File: src/rtl/relay_frame_detector.sv
// Serial relay frame detector: samples rx_bit once per divider period, matches start/end framing
// per role and drives the ISO14443-A modulation type. Optional frame watchdog: RELAY_FRAME_TIMEOUT_EN.
module relay_frame_detector #(
  parameter int             DIV_W          = 4,
  parameter int             SAMPLE_PHASE   = 8,
  parameter int             BUF_W          = 32,
  parameter int             TAP            = 15,
  parameter logic [7:0]     START_R        = 8'hc0,
  parameter logic [15:0]    END_R1         = 16'h0000,
  parameter logic [15:0]    END_R2         = 16'hc000,
  parameter logic [7:0]     START_T        = 8'hf0,
  parameter logic [7:0]     END_T          = 8'h00,
  parameter int             CNT_W          = 8,
  parameter int             MAX_FRAME_BITS = 4096
) (
  input  logic             ck_1356meg,
  input  logic             rst,
  input  logic [2:0]       role,
  input  logic             rx_bit,
  output logic [2:0]       mod_type,
  output logic             data_tap,
  output logic             sample_stb,
  output logic             in_frame,
  output logic             frame_done,
  output logic [CNT_W-1:0] frame_bytes
);

  localparam logic [1:0] ST_IDLE   = 2'd0;
  localparam logic [1:0] ST_LISTEN = 2'd1;
  localparam logic [1:0] ST_ACTIVE = 2'd2;

  logic             is_rdr, is_tag, is_relay;
  logic [1:0]       kind_q;
  logic [1:0]       state_q, state_d;
  logic [DIV_W-1:0] div_q;
  logic [BUF_W-1:0] buf_q, buf_d, shift_buf;
  logic [2:0]       bitc_q, bitc_d, bitc_inc;
  logic [CNT_W-1:0] bytes_q, bytes_d;
  logic             tap_q, stb_q, done_q, in_frame_q;
  logic             sample, done, start_hit, end_hit;

  assign is_rdr    = (role == 3'b101);
  assign is_tag    = (role == 3'b110);
  assign is_relay  = is_rdr | is_tag;
  assign shift_buf = {buf_q[BUF_W-2:0], rx_bit};
  assign bitc_inc  = bitc_q + 3'd1;

  // Match tests look at the buffer as it will be after this sample's shift.
  assign start_hit = is_rdr ? (shift_buf[23:0] == {16'h0, START_R})
                            : (shift_buf[23:0] == {16'h0, START_T});
  assign end_hit   = (state_q == ST_ACTIVE) && !start_hit && (bitc_inc == 3'd0) &&
                     (is_rdr ? ((shift_buf[31:0] == {END_R1, 16'h0}) ||
                                (shift_buf[31:0] == {END_R2, 16'h0}))
                             : (shift_buf[23:0] == {END_T, 16'h0}));

`ifdef RELAY_FRAME_TIMEOUT_EN
  localparam int WD_W = $clog2(MAX_FRAME_BITS + 1);
  logic [WD_W-1:0] wd_q, wd_d;
`endif

  always_comb begin
    state_d = state_q;
    buf_d   = buf_q;
    bitc_d  = bitc_q;
    bytes_d = bytes_q;
    sample  = 1'b0;
    done    = 1'b0;
`ifdef RELAY_FRAME_TIMEOUT_EN
    wd_d    = wd_q;
`endif
    if ({is_rdr, is_tag} != kind_q || !is_relay) begin
      state_d = is_relay ? ST_LISTEN : ST_IDLE;
      buf_d   = '0;
      bitc_d  = '0;
    end else if (div_q == DIV_W'(SAMPLE_PHASE)) begin
      sample = 1'b1;
      buf_d  = shift_buf;
      bitc_d = bitc_inc;
      if (start_hit) begin
        state_d = ST_ACTIVE;
        bitc_d  = '0;
        bytes_d = '0;
`ifdef RELAY_FRAME_TIMEOUT_EN
        wd_d    = '0;
`endif
      end else if (state_q == ST_ACTIVE) begin
        if (bitc_inc == 3'd0 && bytes_q != {CNT_W{1'b1}})
          bytes_d = bytes_q + 1'b1;
`ifdef RELAY_FRAME_TIMEOUT_EN
        wd_d = wd_q + 1'b1;
`endif
        if (end_hit) begin
          state_d = ST_LISTEN;
          done    = 1'b1;
        end
`ifdef RELAY_FRAME_TIMEOUT_EN
        else if (wd_d == WD_W'(MAX_FRAME_BITS)) begin
          state_d = ST_LISTEN;
          done    = 1'b1;
        end
`endif
      end
    end
  end

  always_ff @(posedge ck_1356meg) begin
    if (rst) begin
      state_q    <= is_relay ? ST_LISTEN : ST_IDLE;
      kind_q     <= {is_rdr, is_tag};
      div_q      <= '0;
      buf_q      <= '0;
      bitc_q     <= '0;
      bytes_q    <= '0;
      tap_q      <= 1'b0;
      stb_q      <= 1'b0;
      done_q     <= 1'b0;
      in_frame_q <= 1'b0;
    end else begin
      state_q    <= state_d;
      kind_q     <= {is_rdr, is_tag};
      div_q      <= div_q + 1'b1;
      buf_q      <= buf_d;
      bitc_q     <= bitc_d;
      bytes_q    <= bytes_d;
      tap_q      <= buf_d[TAP];
      stb_q      <= sample;
      done_q     <= done;
      in_frame_q <= (state_d == ST_ACTIVE);
    end
  end

`ifdef RELAY_FRAME_TIMEOUT_EN
  always_ff @(posedge ck_1356meg) begin
    if (rst) wd_q <= '0;
    else     wd_q <= wd_d;
  end
`endif

  always_comb begin
    case (state_q)
      ST_LISTEN: mod_type = is_rdr ? 3'b011 : 3'b001;
      ST_ACTIVE: mod_type = is_rdr ? 3'b100 : 3'b010;
      default:   mod_type = role;
    endcase
  end

  assign data_tap    = tap_q;
  assign sample_stb  = stb_q;
  assign frame_done  = done_q;
  assign in_frame    = in_frame_q;
  assign frame_bytes = bytes_q;

endmodule

File: config.mk
export PLATFORM = ihp-sg13g2
export DESIGN_NAME = relay_frame_detector
export DESIGN_NICKNAME = d
export VERILOG_FILES = /design/src/rtl/relay_frame_detector.sv
export SDC_FILE = /design/constraint.sdc
export NUM_CORES = 1
export LEC_CHECK = 0
export ABC_AREA = 1
export BUFFER_PORTS_ARGS = -buffer_cell sg13g2_buf_4
export CORE_MARGIN = 25
export CORE_UTILIZATION = 29
export DETAILED_ROUTE_END_ITERATION = 10
export PLACE_DENSITY = 0.46
export SLEW_MARGIN = 40
export SYNTH_ARGS = -nofsm -noshare
export SYNTH_HDL_FRONTEND = slang
export SYNTH_SLANG_ARGS = --single-unit
File: constraint.sdc
create_clock -name ck_1356meg -period 1.4 [get_ports ck_1356meg]
set_clock_uncertainty 0.2 [all_clocks]
set_input_delay 0 -clock ck_1356meg [delete_from_list [all_inputs] [get_ports ck_1356meg]]
set_output_delay 0 -clock ck_1356meg [all_outputs]
set_load 0.01 [all_outputs]
File: ihp-sg13g2_excerpts/config.mk
# Excerpt of ihp-sg13g2/config.mk
# A value set with ?= is a default, which the design's own settings replace.
export DONT_USE_CELLS += \
sg13g2_lgcp_1 \
sg13g2_sighold \
sg13g2_slgcp_1 \
sg13g2_dfrbp_2
export IO_PLACER_V ?= Metal2
export IO_PLACER_H ?= Metal3
export MIN_ROUTING_LAYER    ?= Metal2
export MAX_ROUTING_LAYER    ?= Metal5
File: ihp-sg13g2_excerpts/tech.lef
# Excerpt of ihp-sg13g2/lef/sg13g2_tech.lef
LAYER Metal2
  TYPE ROUTING ;
  DIRECTION VERTICAL ;
  PITCH 0.48 ;
  WIDTH 0.20 ;
END Metal2
LAYER Metal3
  TYPE ROUTING ;
  DIRECTION HORIZONTAL ;
  PITCH 0.42 ;
  WIDTH 0.20 ;
END Metal3
LAYER Metal4
  TYPE ROUTING ;
  DIRECTION VERTICAL ;
  PITCH 0.48 ;
  WIDTH 0.20 ;
END Metal4
LAYER Metal5
  TYPE ROUTING ;
  DIRECTION HORIZONTAL ;
  PITCH 0.42 ;
  WIDTH 0.20 ;
END Metal5
# Excerpt of ihp-sg13g2/lef/sg13g2_stdcell.lef
SITE CoreSite
  CLASS CORE ;
  SIZE 0.48 BY 3.78 ;
END CoreSite
File: ihp-sg13g2_excerpts/setRC.tcl
# Excerpt of ihp-sg13g2/setRC.tcl
# kohm/um and pF/um, for estimates until the routed wires are extracted.
set_layer_rc -layer Metal2 -resistance 2.53519E-03 -capacitance 1.69121E-04
set_layer_rc -layer Metal3 -resistance 1.54329E-03 -capacitance 1.82832E-04
set_layer_rc -layer Metal4 -resistance 6.31424E-04 -capacitance 1.66454E-04
set_layer_rc -layer Metal5 -resistance 6.84051E-04 -capacitance 8.57431E-05
set_wire_rc -signal -resistance 2.07259E-03 -capacitance 1.73072E-04
set_wire_rc -clock -resistance 2.48603E-03 -capacitance 1.44812E-04
File: ihp-sg13g2_excerpts/cells.lib
/* Excerpt of the cell library that the flow read, with its values unchanged. It holds, for a
   selection of cell families, the type with the most total area after synthesis of run 1. It also
   covers part of the worst setup path after synthesis of run 1. Delay tables are given for some
   arcs of that path. The other tables are samples, cut to their first index points. Everything else
   is left out. */
/* ihp-sg13g2/lib/sg13g2_stdcell_typ_1p20V_25C.lib */
library (sg13g2_stdcell_typ_1p20V_25C) {
  delay_model : table_lookup;
  capacitive_load_unit (1,pf);
  leakage_power_unit : "1pW";
  time_unit : "1ns";
  voltage_unit : "1V";
  nom_temperature : 25;
  nom_voltage : 1.2;
  operating_conditions (sg13g2_stdcell_typ_1p20V_25C) {
    process : 1;
    temperature : 25;
    voltage : 1.2;
  }
  lu_table_template (TIMING_DELAY_7x7ds1) {
    variable_1 : input_net_transition;
    variable_2 : total_output_net_capacitance;
  }
  power_lut_template (passive_POWER_7x1ds1) {
    variable_1 : input_transition_time;
  }
  cell (sg13g2_a21oi_1) {
    area : 9.072;
    cell_leakage_power : 114.477;
    pin (Y) {
      direction : "output";
      function : "!((A1*A2)+B1)";
    }
    pin (A1) {
      direction : "input";
      capacitance : 0.00301392;
    }
    pin (A2) {
      direction : "input";
      capacitance : 0.00304949;
    }
    pin (B1) {
      direction : "input";
      capacitance : 0.00287829;
    }
  }
  cell (sg13g2_dfrbpq_1) {
    area : 48.9888;
    cell_leakage_power : 510.516;
    pin (Q) {
      direction : "output";
      function : "IQ";
      timing () {
        related_pin : "CLK";
        timing_sense : non_unate;
        timing_type : rising_edge;
        cell_rise (TIMING_DELAY_7x7ds1) {
          index_1 ("0.0186, 0.0966, 0.174, 0.3294, 0.6408, 1.263, 2.5074");
          index_2 ("0.001, 0.0234, 0.039, 0.0648, 0.108, 0.18, 0.3");
          values ( \
            "0.156312, 0.221556, 0.264872, 0.336742, 0.456284, 0.655461, 0.98727", \
            "0.193883, 0.259702, 0.303134, 0.374646, 0.494267, 0.693571, 1.02603", \
            "0.219552, 0.28525, 0.328671, 0.400172, 0.519756, 0.718981, 1.05283", \
            "0.258003, 0.323679, 0.367198, 0.438686, 0.558207, 0.75734, 1.0894", \
            "0.313349, 0.378983, 0.422406, 0.494019, 0.613563, 0.812697, 1.14462", \
            "0.389671, 0.455303, 0.498808, 0.570266, 0.689911, 0.889149, 1.22102", \
            "0.492522, 0.55849, 0.601935, 0.673454, 0.793027, 0.992345, 1.32417" \
          );
        }
      }
    }
    pin (CLK) {
      direction : "input";
      capacitance : 0.00276968;
      internal_power () {
        rise_power (passive_POWER_7x1ds1) {
          index_1 ("0.0186, 0.0966, 0.174");
          values ( \
            "0.0110468, 0.0106605, 0.0106869" \
          );
        }
      }
    }
    pin (D) {
      direction : "input";
      capacitance : 0.00141962;
    }
    pin (RESET_B) {
      direction : "input";
      capacitance : 0.00508666;
    }
    ff (IQ,IQN) {
      clear : "RESET_B'";
      clocked_on : "CLK";
      next_state : "D";
    }
  }
  cell (sg13g2_nand2_1) {
    area : 7.2576;
    cell_leakage_power : 81.2456;
    pin (Y) {
      direction : "output";
      function : "!(A*B)";
      timing () {
        related_pin : "A";
        timing_sense : negative_unate;
        timing_type : combinational;
        cell_fall (TIMING_DELAY_7x7ds1) {
          index_1 ("0.0186, 0.0966, 0.174, 0.3294, 0.6408, 1.263, 2.5074");
          index_2 ("0.001, 0.0234, 0.039, 0.0648, 0.108, 0.18, 0.3");
          values ( \
            "0.0301493, 0.124142, 0.187883, 0.29313, 0.469409, 0.762919, 1.25192", \
            "0.0529312, 0.165599, 0.230177, 0.335584, 0.511926, 0.805905, 1.2946", \
            "0.0657727, 0.201198, 0.27019, 0.377409, 0.55381, 0.84744, 1.33675", \
            "0.083334, 0.257155, 0.338092, 0.455491, 0.636576, 0.930417, 1.41947", \
            "0.108238, 0.339725, 0.442995, 0.58445, 0.789091, 1.09727, 1.58804", \
            "0.142924, 0.458353, 0.594399, 0.778627, 1.03151, 1.38982, 1.91688", \
            "0.191579, 0.617376, 0.80621, 1.05328, 1.38733, 1.84044, 2.47157" \
          );
        }
      }
    }
    pin (A) {
      direction : "input";
      capacitance : 0.00288593;
    }
    pin (B) {
      direction : "input";
      capacitance : 0.00297812;
    }
  }
  cell (sg13g2_nor2_1) {
    area : 7.2576;
    cell_leakage_power : 82.9235;
    pin (Y) {
      direction : "output";
      function : "!(A+B)";
    }
    pin (A) {
      direction : "input";
      capacitance : 0.00304068;
    }
    pin (B) {
      direction : "input";
      capacitance : 0.00291906;
    }
  }
  cell (sg13g2_nor2_2) {
    area : 10.8864;
    pin (Y) {
      direction : "output";
      function : "!(A+B)";
      timing () {
        related_pin : "B";
        timing_sense : negative_unate;
        timing_type : combinational;
        cell_rise (TIMING_DELAY_7x7ds1) {
          index_1 ("0.0186, 0.0966, 0.174, 0.3294, 0.6408, 1.263, 2.5074");
          index_2 ("0.001, 0.0234, 0.039, 0.0648, 0.108, 0.18, 0.3");
          values ( \
            "0.0310609, 0.0993172, 0.144975, 0.219761, 0.344584, 0.552478, 0.899323", \
            "0.0515849, 0.133242, 0.179925, 0.255235, 0.380412, 0.588677, 0.935714", \
            "0.062146, 0.161613, 0.212425, 0.289809, 0.415365, 0.623506, 0.970105", \
            "0.0767924, 0.204997, 0.266687, 0.354271, 0.486423, 0.696637, 1.04305", \
            "0.0960221, 0.26652, 0.346924, 0.456857, 0.612191, 0.839146, 1.19266", \
            "0.121341, 0.34647, 0.454533, 0.599503, 0.797765, 1.07213, 1.46405", \
            "0.153764, 0.45101, 0.594452, 0.790402, 1.05603, 1.41106, 1.90204" \
          );
        }
      }
    }
    pin (A) {
      direction : "input";
      capacitance : 0.00580332;
    }
    pin (B) {
      direction : "input";
      capacitance : 0.00560432;
    }
  }
}
* Cells and area after synthesis of run 1, for the excerpt's cell types
** Cells by type
- dfrbpq_1 :: number 53, total area 2596.4 µm²
- nand2_1 :: number 103, total area 747.5 µm²
- a21oi_1 :: number 42, total area 381.0 µm²
- nor2_1 :: number 33, total area 239.5 µm²
- nor2_2 :: number 5, total area 54.4 µm²
- types not in the excerpt (18) :: number 84, total area 738.4 µm²
- total :: number 320, total area 4757.3 µm²

* Slew, load and delay along the worst setup path after synthesis of run 1
No wires, ideal clock.
** Launch
- Path type :: register -> register
- Clock arrival at the launching flip-flop :: 0.0000 ns
** Arc by arc
- dfrbpq_1 :: pins CLK -> Q, transitions rise -> rise, slew at the input 0.0000 ns, load 0.0212 pF, arc delay 0.2062 ns, arrival at the output 0.2062 ns
- nand2_2 :: pins B -> Y, transitions rise -> fall, slew at the input 0.0948 ns, load 0.0113 pF, arc delay 0.0822 ns, arrival at the output 0.2884 ns
- nor2b_2 :: pins A -> Y, transitions fall -> rise, slew at the input 0.0565 ns, load 0.0103 pF, arc delay 0.0698 ns, arrival at the output 0.3581 ns
- nand2_2 :: pins A -> Y, transitions rise -> fall, slew at the input 0.0662 ns, load 0.0134 pF, arc delay 0.0712 ns, arrival at the output 0.4294 ns
- nor2_2 :: pins B -> Y, transitions fall -> rise, slew at the input 0.0591 ns, load 0.0080 pF, arc delay 0.0654 ns, arrival at the output 0.4948 ns
- nand2_1 :: pins A -> Y, transitions rise -> fall, slew at the input 0.0577 ns, load 0.0083 pF, arc delay 0.0751 ns, arrival at the output 0.5699 ns
- nor2_2 :: pins B -> Y, transitions fall -> rise, slew at the input 0.0657 ns, load 0.0091 pF, arc delay 0.0712 ns, arrival at the output 0.6411 ns
- nand2_1 :: pins A -> Y, transitions rise -> fall, slew at the input 0.0631 ns, load 0.0029 pF, arc delay 0.0520 ns, arrival at the output 0.6932 ns
- nand3_1 :: pins B -> Y, transitions fall -> rise, slew at the input 0.0376 ns, load 0.0166 pF, arc delay 0.0833 ns, arrival at the output 0.7764 ns
- nand2_2 :: pins A -> Y, transitions rise -> fall, slew at the input 0.0911 ns, load 0.0284 pF, arc delay 0.1190 ns, arrival at the output 0.8954 ns
- nand2_1 :: pins A -> Y, transitions fall -> rise, slew at the input 0.1028 ns, load 0.0029 pF, arc delay 0.0521 ns, arrival at the output 0.9475 ns
- nand2_1 :: pins A -> Y, transitions rise -> fall, slew at the input 0.0396 ns, load 0.0028 pF, arc delay 0.0445 ns, arrival at the output 0.9919 ns
- nor2_1 :: pins B -> Y, transitions fall -> rise, slew at the input 0.0372 ns, load 0.0014 pF, arc delay 0.0434 ns, arrival at the output 1.0353 ns
** At the end point
- Arrival time :: 1.0353 ns
- Required time :: 1.0796 ns
- Slack :: 0.0443 ns

==> results.json, run 1 <==
{
  "synth-seq-cells": 53,
  "ys_top_cells_by_area": "dfrbpq_1, nand2_1, a21oi_1, nor2_1, nand3_1",
  "synth.area.mux_share_pct": 0,
  "path_common_cell": "nand2_2",
  "min_period_over_period_pct": 99.82,
  "wl_metal3_um": 3766,
  "hold_path.class": "input port to output port",
  "syn_area_um2": 4757,
  "crit_fanout": 8,
  "wire_per_inst_um": 17.52,
  "status": "finished clean",
  "synthSimpleGateAreaFrac_pct": 30.93,
  "grt_antenna_before_repair": 0,
  "multi_input_area_um2": 2087,
  "clock-sinks": 53,
  "yosysMostFrequentCell": "nand2_1",
  "hold_start": "role[2]",
  "numPortBuffers": 20,
  "worst_slack_ns": 0.002588,
  "drc": 0,
  "post-dp-hpwl_um": 6283,
  "crit_type": "flip-flop to flip-flop",
  "layout-drive-gt1-share_pct": 21.15,
  "cts_root_buf": "buf_4",
  "postSynthAreaPerCell_um2": 14.87,
  "grt_overflow": 0,
  "holdPathEnd": "mod_type[2]",
  "setup_violations": 0,
  "reg2regPathDepth": 12,
  "cts_buffers": 9,
  "cp_cell_sequence": "nor2_2, nand2_2, nor2_2, nand2_2, nor2b_2, nand2_2, nand2_2, nand3_1, nand2_2, buf_8, nand2_2, a21oi_2",
  "diodes": 0,
  "path_buf_inv": 1,
  "clock_path_buffers": 2,
  "cts_max_level": 3,
  "dp_cells": 443,
  "dieArea_um2": 31710,
  "synth_area_leader_cell": "dfrbpq_1",
  "first_pass_iters": 4,
  "taps": 0,
  "grt_pass1_wl_um": 13510,
  "grt_use_total_pct": 3.755,
  "clk_pin_slew_ns": 0.05,
  "leakage_nw": 612.5,
  "ir_drop_mv": 3.534,
  "crit_family": "simple AND/OR/NAND/NOR gates",
  "rr_startpoint": "buf_q[14]",
  "routed_wl_um": 8198,
  "rows": 33,
  "synth_comb_area_leader": "simple AND/OR/NAND/NOR gates",
  "place_ws_ns": -0.07334,
  "pwr_density_cell_nw_per_um2": 430.6,
  "gp_congestion": 0.4877,
  "clk_latency_ns": 0.24,
  "final.min_clock_period_ns": 1.397,
  "fillers": 1049,
  "viasPerCell": 4.919,
  "num_vias": 2302,
  "cpMaxStageDelayCell": "dfrbpq_2",
  "hold_viol": 0,
  "setup_tns_ns": 0,
  "worstMarginPinSlew_ns": 0.1832,
  "synth_warnings": 1,
  "crit_path_start_kind": "flip-flop",
  "seq_area_um2": 2613,
  "die_h_um": 178.1,
  "yosys.cell_types.count": 23,
  "initialDrtViolationCount": 71,
  "rsz0062_at_grt": "true",
  "cap_violations": 0,
  "start_util_pct": 29.98,
  "antenna_left": 0,
  "seq_area_frac_synth_pct": 54.58,
  "synth_top_area_share_pct": 54.58,
  "synth_compound_area_share_pct": 9.191,
  "drt-metal2-wl_um": 4372,
  "final_area_um2": 6343,
  "grt_pass1_vias": 2356,
  "max_stage_delay_ns": 0.19,
  "slew_headroom_pct": 92.69,
  "critical_path_depth": 12,
  "placed_cell_area_um2": 5895,
  "tritoncts": "done",
  "die_w_um": 178.1,
  "drv_slew": 0,
  "critical_path.endpoint_type": "flip-flop",
  "fin_cells": 468,
  "synth_cells": 320,
  "grt_max_degree": 9,
  "required_ns": 1.32,
  "core_area_um2": 15870,
  "hold_depth": 4,
  "fanout_violations": 0,
  "r2r_slack_ns": 0.003,
  "io_pins": 21,
  "area_growth_pct": 33.33,
  "synth_xor_area_share_pct": 1.220,
  "crit_arrival_ns": 1.32,
  "max_freq_mhz": 715.6,
  "synth_commonest_cells": "nand2_1, dfrbpq_1, a21oi_1, nor2_1, inv_1",
  "wl_metal4_um": 59,
  "r2r_end": "frame_bytes[5]",
  "nets": 473,
  "synthFlopType": "dfrbpq_1"
}
## flip-flops by register name, indices dropped and copies added, names as in the netlist
signal and cells:
frame_bytes 8, bitc_q 3, buf_q 31, state_q 2
kind_q 2, sample_stb 1, div_q 4, frame_done 1
in_frame 1
## cell type report
| class | count | share of cell area [%] |
|---|---|---|
| Sequential cell | 53 | 41.19 |
| Multi-Input combinational cell | 236 | 32.89 |
| Timing Repair Buffer | 94 | 15.73 |
| Tie cell | 53 | 6.064 |
| Clock buffer | 9 | 2.060 |
| Inverter | 20 | 1.802 |
| Clock inverter | 3 | 0.2574 |
## cell usage in the layout (no fill, tap or decap), drive strengths merged, types with 3 or more instances in the layout
cell type    instances
dlygate4sd3          5
nor3                 5
buf                 98
xnor2                4
nand2b               5
nand2              112
tiehi               53
o21ai                5
dfrbpq              53
inv                 23
nand3               14
nor2                38
a21oi               42
nor2b                4
nor4                 3
## how the worst max path moves through the flow
stage	start	to	slack [ns]
finish	buf_q[14]	frame_bytes[5]	0.003
global route	frame_bytes[0]	frame_bytes[2]	-0.11
CTS	buf_q[17]	frame_bytes[4]	0.0008
detailed placement	buf_q[12]	frame_bytes[6]	-0.07
global placement	buf_q[12]	frame_bytes[6]	-0.07
floorplan	frame_bytes[1]	frame_bytes[1]	0.04
## power breakdown
group / internal (mW) / switching (mW)
Clock: 0.244 / 0.339
Sequential: 2.05 / 0.00361
Combinational: 0.0387 / 0.0560
## what timing repair did
action                                  in CTS  in global routing
cloned                                       0                  0
endpoints found under the setup margin      11                 43
hold endpoints to repair                    30                  0
hold buffers                                 5                  0
setup buffers                                0                  8
resized for setup                            6                 37
pin swaps                                    1                 13
## stage by stage
step	total power [mW]	utilization, %	hold WS, ns
finish	2.731	39.98	0.04958
global route	2.842	39.98	0.07688
CTS	2.766	38.72	0.03761
detailed placement	2.167	37.15	-0.03743
global placement	2.167	37.15	-0.03675
floorplan	2.129	-	-0.1473
## metal layers
layer   part of all wire, %  up-vias  GRT usage [%]
Metal4                 0.72        0              0
Metal1                    -     1316              -
Metal2                   53      976          9.080
Metal3                   46       10          6.246
Metal5                    0        -              0
## kinds of logic after synthesis
logic type,count (synthesis)
compound gates,48
xor+xnor,4
flops,53
buf+inv,30
simple gates,184
other cells,1
## worst min-delay path: stages
cell     delay (ns)
buf_4          0.07
nand2_1        0.04
a21oi_1        0.06
buf_4          0.08
Power figures use the tool's default switching activity.
==> inputs of run 2 (changes only) <==
--- a/config.mk
+++ b/config.mk
@@ -5,7 +5,6 @@
 export SDC_FILE = /design/constraint.sdc
 export NUM_CORES = 1
 export LEC_CHECK = 0
-export ABC_AREA = 1
 export BUFFER_PORTS_ARGS = -buffer_cell sg13g2_buf_4
 export CORE_MARGIN = 25
 export CORE_UTILIZATION = 29
==> results.json, run 2 <==
{
  "status": "finished, violations left",
  "failed_checks": "negative setup slack",
  "area_growth_pct": 31.89,
  "cts_buffers": 9,
  "io_pins": 21,
  "yosys.cell_types.count": 31,
  "synth-seq-cells": 53,
  "synth_area_leader_cell": "dfrbpq_1",
  "max_stage_delay_ns": 0.19,
  "required_ns": 1.32,
  "crit_arrival_ns": 1.35,
  "gp_congestion": 0.4896,
  "synth_top_area_share_pct": 55.19,
  "synth_commonest_cells": "nand2_1, dfrbpq_1, a21oi_1, nor2_1, buf_1",
  "r2r_slack_ns": -0.03,
  "crit_path_start_kind": "flip-flop",
  "min_period_over_period_pct": 101.8,
  "die_h_um": 177.4,
  "wire_per_inst_um": 19.26,
  "r2r_end": "frame_bytes[6]",
  "cap_violations": 0,
  "first_pass_iters": 4,
  "grt_pass1_wl_um": 14170,
  "grt_use_total_pct": 3.911,
  "seq_power_share_pct": 74.7,
  "cpMaxStageDelayCell": "dfrbpq_1",
  "numPortBuffers": 20,
  "rsz0062_at_grt": "true",
  "p_int_mw": 2.352,
  "routed_wl_um": 8494,
  "synthFlopType": "dfrbpq_1",
  "synth_cells": 293,
  "p_sw_share_pct": 14.74,
  "synthSimpleGateAreaFrac_pct": 27.73,
  "grt_max_degree": 9,
  "cts_max_level": 3,
  "grt_antenna_before_repair": 0,
  "nets": 446,
  "clk_pin_slew_ns": 0.06,
  "viasPerCell": 5.091,
  "clk_latency_ns": 0.24,
  "die_w_um": 177.4,
  "largest_register_ffs": 31,
  "cts_root_buf": "buf_4",
  "slew_headroom_pct": 92.33,
  "drv_slew": 0,
  "final_common_cell": "nand2_1",
  "critical_path.endpoint_type": "flip-flop",
  "grt_overflow": 0,
  "combPwrFrac_pct": 4.1,
  "diodes": 0,
  "reg2regPathDepth": 8,
  "max_freq_mhz": 701.7,
  "hold_path.class": "input port to output port",
  "seq_area_um2": 2600,
  "setup_violations": 3,
  "synth_xor_area_share_pct": 1.851,
  "synth_compound_area_share_pct": 11.14,
  "syn_area_um2": 4705,
  "antenna_left": 0,
  "synth_warnings": 1,
  "hold_viol": 0,
  "synth_comb_area_leader": "simple AND/OR/NAND/NOR gates",
  "crit_fanout": 4,
  "grt_pass1_vias": 2355,
  "start_util_pct": 29.76,
  "num_vias": 2245,
  "whs_ns": 0.04393,
  "p_clk_share_pct": 21.2,
  "rows": 33,
  "worst_slack_ns": -0.02517,
  "tritoncts": "done",
  "crit_start": "buf_q[7]",
  "cp_cell_sequence": "nor4_1, nand2_1, nor4_2, buf_1, o21ai_1, buf_4, or3_1, a21oi_2",
  "worstMarginPinSlew_ns": 0.1922,
  "switchingPower_mw": 0.4067,
  "postSynthAreaPerCell_um2": 16.06,
  "place_ws_ns": -0.09593,
  "ys_top_cells_by_area": "dfrbpq_1, nand2_1, a21oi_1, nor2_1, nor4_1",
  "rr_startpoint": "buf_q[7]",
  "synth.area.mux_share_pct": 0.3857,
  "max_flop_register": "buf_q",
  "crit_type": "flip-flop to flip-flop",
  "crit_path_end": "frame_bytes[6]",
  "multi_input_area_um2": 2010,
  "drc": 0,
  "fanout_violations": 0,
  "seq_area_frac_synth_pct": 55.19,
  "leakage_nw": 623.6,
  "ir_drop_mv": 4.231,
  "initialDrtViolationCount": 70,
  "core_area_um2": 15810,
  "post-dp-hpwl_um": 6513,
  "pwr_density_cell_nw_per_um2": 444.7,
  "taps": 0,
  "clock-sinks": 53,
  "dieArea_um2": 31460,
  "clock_path_buffers": 2,
  "yosysMostFrequentCell": "nand2_1",
  "layout-drive-gt1-share_pct": 14.74,
  "final.min_clock_period_ns": 1.425,
  "fillers": 1017,
  "final_cell_mix": "nand2_1, buf_1, tiehi"
}
-- run 2: cell types whose count changed in the layout (fill, tap and decap cells not counted), moves of 7 or more --
cell | before | now
buf_2 | 4 | 11
nor2_2 | 15 | 2
inv_1 | 22 | 12
nand2_2 | 23 | 2
dfrbpq_2 | 9 | 2
dfrbpq_1 | 44 | 51
nand2_1 | 89 | 74
nor2b_1 | 2 | 9
-- run 2: stage by stage --
stage / power (mW) / area [um^2] / utilization [%] / TNS (ns) / std cells
after floorplan: 2.149 / 5082 / - / 0 / 345
after global placement: 2.197 / 5817 / 36.80 / -0.9392 / 417
after CTS: 2.790 / 6138 / 38.83 / -0.2286 / 438
after global routing: 2.867 / 6205 / 39.26 / -1.791 / 441
after detailed placement: 2.197 / 5817 / 36.80 / -0.8136 / 417
final: 2.759 / 6205 / 39.26 / -0.04983 / 441
-- run 2: cells by family after synthesis --
family          count (synthesis)
xor+xnor                        6
simple gates                  152
buf+inv                        24
other cells                     1
compound gates                 56
flops                          53
mux                             1
-- run 2: final cells by class --
class                   count  share of cell area [%]
flip-flops and latches     53                   41.90
clock buffers               9                   2.105
tie cells                  53                   6.199
repair buffers             99                   16.35
multi-input cells         215                   32.40
inverters                   9                  0.7895
clock inverters             3                  0.2632
-- run 2: power by group through the flow --
| stage | Combinational (mW) | Sequential, mW | Clock, mW |
|---|---|---|---|
| after floorplan | 0.0516 | 2.10 | 0 |
| after global placement | 0.104 | 2.09 | 0 |
| after detailed placement | 0.104 | 2.09 | 0 |
| after CTS | 0.112 | 2.06 | 0.619 |
| after global routing | 0.129 | 2.06 | 0.681 |
| final | 0.112 | 2.06 | 0.585 |
-- run 2: layer usage --
metal   wire length (um)  GRT usage, %  vias to the layer above
Metal1                 -             -                     1276
Metal3              3829         6.516                       22
Metal4                75             0                        0
Metal2              4588         9.437                      947
Metal5                 0             0                        -
-- run 2: what timing repair did --
action                                 in CTS  in global routing
resized for setup                           8                 10
endpoints found under the hold margin      26                  0
pin swaps                                   7                  1
setup buffers                               4                  3
hold buffers                                5                  0
setup endpoints to repair                  13                 27
-- run 2: worst max-delay path, delay by kind of cell, from the launching register on --
kind                   cells  cell delay [ns]
buffers and inverters      2             0.19
AND/OR/NAND/NOR            4             0.61
flip-flops                 1             0.19
AO/OA/AOI/OAI              2             0.12
-- run 2: worst min path at each step --
stage | to | cells after the start | start
floorplan | mod_type[2] | 2 | role[2]
global placement | buf_q[0] | 3 | rx_bit
detailed placement | buf_q[0] | 3 | rx_bit
CTS | mod_type[0] | 4 | role[0]
global route | frame_bytes[2] | 6 | role[2]
finish | mod_type[0] | 4 | role[0]
